==> src/rtl/life_step_engine.sv <==
// One Game-of-Life (B3/S23) generation of an 8x8 board, written back one row per cycle.
// A snapshot taken on start isolates the computation from the board's own updates.
module life_step_engine #(
    parameter int unsigned WRAP  = 0,
    parameter int unsigned GEN_W = 16
) (
    input  logic             clk,
    input  logic             reset,
    input  logic             start,
    input  logic [63:0]      cells_in,
    output logic             busy,
    output logic             write,
    output logic [2:0]       row_select,
    output logic [7:0]       row_val,
    output logic             done,
    output logic             stable,
    output logic [6:0]       alive_count,
    output logic [GEN_W-1:0] gen_count
);

    localparam int DIM = 8;

    typedef enum logic [1:0] {
        IDLE = 2'd0,
        CALC = 2'd1,
        DONE = 2'd2
    } state_e;

    state_e             state_q, state_d;
    logic [63:0]        snapshot_q, snapshot_d;
    logic               write_q, write_d;
    logic [2:0]         row_select_q, row_select_d;
    logic [7:0]         row_val_q, row_val_d;
    logic               busy_q, busy_d;
    logic               done_q, done_d;
    logic               stable_q, stable_d;
    logic [6:0]         alive_q, alive_d;
    logic [GEN_W-1:0]   gen_q, gen_d;
    logic [6:0]         sum_q, sum_d;
    logic               mismatch_q, mismatch_d;

    logic [63:0]        calc_board;
    logic [2:0]         calc_row;
    logic [7:0]         new_row;
    logic [7:0]         old_row;

    // Next-generation value of row r; neighbours off the grid are dead unless WRAP.
    function automatic logic [7:0] next_row(input logic [63:0] b, input logic [2:0] r);
        logic [7:0] res;
        logic [3:0] n;
        int         rr;
        int         cc;
        res = '0;
        for (int c = 0; c < DIM; c++) begin
            n = '0;
            for (int dr = -1; dr <= 1; dr++) begin
                for (int dc = -1; dc <= 1; dc++) begin
                    if (dr != 0 || dc != 0) begin
                        rr = int'(r) + dr;
                        cc = c + dc;
                        if (WRAP != 0) begin
                            rr = rr & (DIM - 1);
                            cc = cc & (DIM - 1);
                        end
                        if (rr >= 0 && rr < DIM && cc >= 0 && cc < DIM) begin
                            n = n + 4'(b[{3'(rr), 3'(cc)}]);
                        end
                    end
                end
            end
            res[3'(c)] = (n == 4'd3) || (b[{r, 3'(c)}] && n == 4'd2);
        end
        return res;
    endfunction

    function automatic logic [6:0] popcount8(input logic [7:0] v);
        logic [6:0] p;
        p = '0;
        for (int i = 0; i < DIM; i++) begin
            p = p + 7'(v[i]);
        end
        return p;
    endfunction

    // Row 0 is computed on the start edge straight from cells_in, the rest from the snapshot.
    assign calc_board = (state_q == IDLE) ? cells_in : snapshot_q;
    assign calc_row   = (state_q == IDLE) ? 3'd0 : row_select_q + 3'd1;
    assign new_row    = next_row(calc_board, calc_row);
    assign old_row    = calc_board[{calc_row, 3'b000} +: 8];

    always_ff @(posedge clk or posedge reset) begin
        if (reset) begin
            state_q <= IDLE;
        end else begin
            state_q <= state_d;
        end
    end

    always_comb begin
        state_d = state_q;
        unique case (state_q)
            IDLE:    if (start) state_d = CALC;
            CALC:    if (row_select_q == 3'd7) state_d = DONE;
            DONE:    state_d = IDLE;
            default: state_d = IDLE;
        endcase
    end

    always_comb begin
        snapshot_d   = snapshot_q;
        write_d      = 1'b0;
        row_select_d = row_select_q;
        row_val_d    = row_val_q;
        busy_d       = (state_d != IDLE);
        done_d       = 1'b0;
        stable_d     = stable_q;
        alive_d      = alive_q;
        gen_d        = gen_q;
        sum_d        = sum_q;
        mismatch_d   = mismatch_q;
        if (state_d == CALC) begin
            write_d      = 1'b1;
            row_select_d = calc_row;
            row_val_d    = new_row;
            if (state_q == IDLE) begin
                snapshot_d = cells_in;
                sum_d      = popcount8(new_row);
                mismatch_d = (new_row != old_row);
            end else begin
                sum_d      = sum_q + popcount8(new_row);
                mismatch_d = mismatch_q | (new_row != old_row);
            end
        end
        if (state_d == DONE) begin
            done_d   = 1'b1;
            alive_d  = sum_q;
            stable_d = ~mismatch_q;
            gen_d    = gen_q + GEN_W'(1);
        end
    end

    always_ff @(posedge clk or posedge reset) begin
        if (reset) begin
            snapshot_q   <= '0;
            write_q      <= 1'b0;
            row_select_q <= '0;
            row_val_q    <= '0;
            busy_q       <= 1'b0;
            done_q       <= 1'b0;
            stable_q     <= 1'b0;
            alive_q      <= '0;
            gen_q        <= '0;
            sum_q        <= '0;
            mismatch_q   <= 1'b0;
        end else begin
            snapshot_q   <= snapshot_d;
            write_q      <= write_d;
            row_select_q <= row_select_d;
            row_val_q    <= row_val_d;
            busy_q       <= busy_d;
            done_q       <= done_d;
            stable_q     <= stable_d;
            alive_q      <= alive_d;
            gen_q        <= gen_d;
            sum_q        <= sum_d;
            mismatch_q   <= mismatch_d;
        end
    end

    assign busy        = busy_q;
    assign write       = write_q;
    assign row_select  = row_select_q;
    assign row_val     = row_val_q;
    assign done        = done_q;
    assign stable      = stable_q;
    assign alive_count = alive_q;
    assign gen_count   = gen_q;

endmodule

==> config.mk <==
export PLATFORM = asap7
export DESIGN_NAME = life_step_engine
export DESIGN_NICKNAME = d
export VERILOG_FILES = /design/src/rtl/life_step_engine.sv
export SDC_FILE = /design/constraint.sdc
export NUM_CORES = 1
export LEC_CHECK = 0
export BUFFER_PORTS_ARGS = -buffer_cell BUFx2_ASAP7_75t_R
export CORE_UTILIZATION = 55
export CORNER = WC
export DETAILED_ROUTE_END_ITERATION = 8
export GPL_TIMING_DRIVEN = 0
export PLACE_DENSITY = 0.89
export SLEW_MARGIN = 40
export SYNTH_ARGS = -nofsm -noshare
export SYNTH_HDL_FRONTEND = slang
export SYNTH_SLANG_ARGS = --single-unit
==> constraint.sdc <==
# times in ps, capacitances in fF
create_clock -name clk -period 3550 [get_ports clk]
set_clock_uncertainty 20 [all_clocks]
set_input_delay 177.5 -clock clk [delete_from_list [all_inputs] [get_ports clk]]
set_output_delay 177.5 -clock clk [all_outputs]
set_load 10 [all_outputs]
==> reports/results.tsv, run 1 <==
metric	value	unit
status	finished clean	
Slew Viols, Final	0	
FFs w/ async S/R, synth	1.000	
H-Tree Depth	3	
routability cong.	0.6368	
multi-input logic area	60.40	µm²
cell area after layout	126.2	µm²
GRT Overall Usage	0.1171	
#FFs+latches synth	106	
cts hold-fix bufs	0	
via count	8377	
row count	51	
register area	40.18	µm²
vias in the first global route	7770	
cell accounting for the most synthesized area	DFFASRHQNx1	
largest net degree at the start of global routing	25	
Setup crit start	row_select[0]	
Die Area	255.9	µm²
final core occ	0.6579	
drt first pass iters	6	
Synth area leaders	DFFASRHQNx1, AO21x1, NOR2x1	
Rel. slew slack	0.4472	
Skew-Pair Late Insertion Delay	102	ps
DR vias/cell	7.466	
Slew @ Worst Pin	176.9	ps
CTS tree	done	
CTS Buf Count	9	
detailed-route DRC error count	0	
Syn. warnings	1	
num ports	105	
final wirelength	2464	µm
Peak Freq	583.7	MHz
Main synth FF type	DFFASRHQNx1	
Detail Route Antenna Nets	0	
Final setup viols	0	
Root Driver	BUFx4	
Final period util	0.4826	
WP data required	3607	ps
Critical Path AT	1770	ps
hold crit path type	primary input to asynchronous set/reset pin	
Yosys top cell area share	0.3729	
CTS Buffer Depth	2	
FF-to-FF End	sum_q[6]	
R2R Path Start	row_select[0]	
R2R setup slack	1837	ps
die width	16.00	µm
die height	16.00	µm
first-pass GRT wire length	3876	µm
initial core utilization	0.5617	
ANT cells	0	
Area after DPL	124.2	µm²
Cell variety after synth	48	
post-cts sizing count	0	
# Max-Cap Violations	0	
FF-to-FF path depth	26	
fraction of final layout cells sized beyond drive strength 1	0.3324	
Clock Pin Slew Worst Setup and Hold Paths	50	ps
Sum Neg Setup Slack	0	ps
Post-CTS Setup Bufs	0	
GRT Residual Overflow	0	
CP Capture Type	register	
DR iter-0 viols	247	
dpl hpwl	2005	µm
Nets	1090	
# fillers	975	
CP Class	register to register	
core area	191.8	µm²
DR WL/cell	2.196	µm
IO Port Bufs	100	
clock sink total	106	
time the worst path needs with I/O delays and setup	1713	ps
startpoint types	register	
Layout area overhead	17.13	%
CP max FO	10	
sequential fraction of the synthesis area	0.3729	
Post-Syn Instances	789	
RSZ-0062 raised after global routing	no	
endpoints failing hold	0	
Mapped Area	107.8	µm²
Avg Inst Size Synth	0.1366	µm²
## metal layers
layer  track usage  up-vias  routed length, µm
M7               0        -                  0
M4         0.03387      106                363
M5         0.04034        2                114
M1               -     3068                  -
M6               0        0                  0
M2          0.2581     4463                742
M3          0.2401      738               1244
## cells in the mapped netlist, types with 17 or more instances
cell / instances
AND2x2: 47
AND3x1: 26
AND4x1: 17
AO21x1: 104
BUFx2: 36
DFFASRHQNx1: 106
INVx1: 61
NAND2x1: 40
NOR2x1: 79
OA211x2: 17
OA21x2: 33
OR3x1: 34
XNOR2x2: 22
## metrics by stage
stage | hold slack [ps] | instances | setup slack (ps)
after detailed placement | 72.67 | 1104 | 1772
after CTS | 51.40 | 1120 | 1767
after global placement | 72.14 | 1099 | 1799
final | 55.00 | 1122 | 1837
after floorplan | 63.62 | 897 | 1963
after global routing | 44.49 | 1122 | 1782
## worst max path at each step
stage / end / slack [ps] / cells past startpoint
after floorplan: sum_q[6] / 1963 / 27
after global placement: sum_q[6] / 1799 / 26
after detailed placement: sum_q[6] / 1772 / 27
after CTS: sum_q[6] / 1767 / 27
after global routing: sum_q[6] / 1782 / 26
final: sum_q[6] / 1837 / 26
## placed cells by master, fill, tap and decap left out, types with 8 or more instances in the layout
| cell type | instances |
|---|---|
| AO221x1 | 13 |
| BUFx2 | 139 |
| XNOR2x2 | 22 |
| AO21x1 | 104 |
| OR3x1 | 34 |
| BUFx4 | 9 |
| AND4x1 | 17 |
| OA21x2 | 33 |
| DFFASRHQNx1 | 106 |
| OR4x1 | 11 |
| AND2x2 | 47 |
| TIEHIx1 | 106 |
| OR2x2 | 12 |
| FAx1 | 8 |
| OAI21x1 | 8 |
| OA211x2 | 17 |
| INVx1 | 60 |
| AND3x1 | 26 |
| NOR2x1 | 79 |
| NAND2x1 | 40 |
| BUFx3 | 9 |
| AOI21x1 | 15 |
| OA22x2 | 9 |
## cell families (layout without fill, tap and decap cells)
kind of cell | after synthesis | in the layout | share of synthesized area
other | 2 | 110 | 0.0008118
buffers and inverters | 114 | 237 | 0.06576
AOI/OAI and AO/OA | 241 | 241 | 0.2513
adders and majority gates | 10 | 10 | 0.01759
and+or+nand+nor | 286 | 286 | 0.2468
xor gates and xnor gates | 30 | 30 | 0.04492
DFF | 106 | 106 | 0.3729
## registers in the layout (all words and copies together) (netlist names)
register,cells
alive_count,7
busy,1
done,1
gen_count,16
mismatch_q,1
row_select,3
row_val,4
snapshot_q,64
stable,1
sum_q,7
write,1
## cell type report
cell class / instances / area share
inverter: 64 / 0.02299
timing repair buffer: 107 / 0.06977
clock buffer: 10 / 0.007855
multi-input combinational: 567 / 0.4786
buffer: 50 / 0.03350
sequential: 106 / 0.3184
tap: 102 / 0.02356
tie: 110 / 0.03812
clock inverter: 6 / 0.007277
## worst max-delay path: stages (launching register included)
cell,delay [ps]
DFFASRHQNx1,127
INVx1,59
BUFx2,67
AO21x1,47
AO32x1,53
AND3x1,42
AO211x2,42
AND2x2,37
NAND2x1,14
OA21x2,29
FAx1,105
NAND2x1,45
FAx1,155
OA211x2,108
OR3x1,47
OAI21x1,34
INVx1,40
FAx1,154
OR4x1,105
AOI211x1,59
AOI21x1,43
FAx1,62
INVx1,42
MAJx2,52
AND3x1,26
XNOR2x2,44
AND2x4,26
Power of run 1 is not shown: default switching activity piles up to over one toggle a cycle in this logic, so the estimate is an artifact.
==> run 2: changes to the inputs <==
Settings changed: ABC_AREA set to 1, PLACE_DENSITY 0.89 to 0.91.
Clock period 3550 ps to 1570 ps, I/O delays scaled along.
==> reports/results.tsv, run 2 <==
metric	value	unit
num ports	105	
hold crit path type	primary input to register	
DR vias/cell	7.365	
most frequent cell after synthesis	NOR2x1	
DR WL/cell	2.144	µm
Cells after DPL	1394	
Slew Viols, Final	0	
Finished Layout Cells	1442	
most common cell after layout, fill and taps aside	BUFx2	
CP Capture Type	register	
Final setup viols	0	
Syn. warnings	1	
cell accounting for the most synthesized area	DFFASRHQNx1	
IO Port Bufs	100	
final core occ	0.6433	
Rel. slew slack	0.4634	
die height	17.48	µm
Critical Path AT	1575	ps
CP Class	register to register	
final wirelength	3091	µm
sequential fraction of the synthesis area	0.3048	
cell area after layout	152.9	µm²
vias in the first global route	9630	
Peak Freq	656.2	MHz
drt first pass iters	4	
Yosys top cell area share	0.3048	
most frequent cells in the layout	BUFx2, NOR2x1, AO21x1, INVx1	
die width	17.48	µm
Detail Route Antenna Nets	0	
Area after DPL	148.2	µm²
max reg flops	64	
dpl hpwl	2405	µm
Avg Inst Size Synth	0.1234	µm²
Mapped Area	131.8	µm²
Skew-Pair Late Insertion Delay	106	ps
WP data required	1621	ps
endpoints failing hold	0	
# Max-Cap Violations	0	
#FFs+latches synth	106	
ANT cells	0	
Layout area overhead	15.99	%
DR iter-0 viols	225	
via count	10620	
GRT Residual Overflow	0	
Post-synth top cells	NOR2x1, AO21x1, INVx1	
time the worst path needs with I/O delays and setup	1524	ps
Root Driver	BUFx4	
Most flops, register	snapshot_q	
Post-Syn Instances	1068	
Nets	1398	
Cell variety after synth	41	
core area	237.7	µm²
CP max stage cell	FAx1	
Final period util	0.9707	
detailed-route DRC error count	0	
CTS tree	done	
H-Tree Depth	3	
GRT Overall Usage	0.1223	
Critical Path Max Stage Delay	129	ps
Main synth FF type	DFFASRHQNx1	
Die Area	305.6	µm²
clock sink total	106	
CTS Buf Count	9	
Clock Pin Slew Worst Setup and Hold Paths	53	ps
first-pass GRT wire length	4807	µm
startpoint types	register	
CTS Buffer Depth	2	
routability cong.	0.5992	
initial core utilization	0.5546	
Sum Neg Setup Slack	0	ps
largest net degree at the start of global routing	26	
fraction of final layout cells sized beyond drive strength 1	0.2583	
row count	57	
Slew @ Worst Pin	171.7	ps
FFs w/ async S/R, synth	1.000	
Synth area leaders	DFFASRHQNx1, NOR2x1, AO21x1	
status	finished clean	
CP max FO	10	
-- run 2: layer usage --
| layer | track usage | vias up | wire, µm |
|---|---|---|---|
| M1 | - | 3886 | - |
| M2 | 0.2759 | 5775 | 980 |
| M3 | 0.2644 | 842 | 1587 |
| M4 | 0.02421 | 118 | 413 |
| M5 | 0.02853 | 0 | 109 |
| M6 | 0 | 0 | 0 |
| M7 | 0 | - | 0 |
-- run 2: critical path: cells and delay by family, from the launching register on --
| kind | cells | cell delay, ps |
|---|---|---|
| AND/OR/NAND/NOR | 11 | 400 |
| adder cells (fa/ha/maj) | 4 | 384 |
| buffers and inverters | 6 | 263 |
| AO/OA/AOI/OAI | 8 | 232 |
| flip-flops | 1 | 104 |
| XOR/XNOR | 1 | 76 |
-- run 2: cell type report --
class / instances / area (µm²)
Sequential cell: 106 / 40.18
Tie cell: 110 / 4.811
Clock buffer: 10 / 0.9914
Tap cell: 114 / 3.324
Timing Repair Buffer: 137 / 10.85
Inverter: 130 / 5.934
Multi-Input combinational cell: 768 / 80.50
Buffer: 61 / 5.234
Clock inverter: 6 / 1.079
Fill cell: 1144 / 84.78
-- run 2: what timing repair did --
item | CTS | global route
hold buffers | 14 | 6
endpoints found under the hold margin | 30 | 6
endpoints found under the setup margin | 4 | 4
setup buffers | 1 | 10
gates resized for setup | 0 | 2
pin swaps | 1 | 3
-- run 2: kinds of logic after synthesis --
kind of cell,share of synthesized area
compound gates,0.3095
xor+xnor,0.02798
fa+ha+maj,0.01239
buf+inv,0.08484
flops,0.3048
other cells,0.0006636
simple gates,0.2598
-- run 2: worst paths after layout --
check,start,to,slack (ps),cells past startpoint
max,done,sum_q[1],46,30
min,cells_in[49],snapshot_q[49],5,4
max reg2reg,done,sum_q[1],46,30
min reg2reg,snapshot_q[23],snapshot_q[23],63,1
max in group asynchronous,reset,sum_q[0],1381,6
min in group asynchronous,reset,snapshot_q[29],14,4
-- run 2: metrics by stage --
step	worst slack, ps	hold WS (ps)
2_1_floorplan	90.09	58.83
3_3_place_gp	-12.56	60.78
3_5_place_dp	-48.45	63.80
4_1_cts	20.74	1.666
5_1_grt	-4.343	0.1348
6_report	46.01	4.618
Power of run 2 is left out for the same reason.
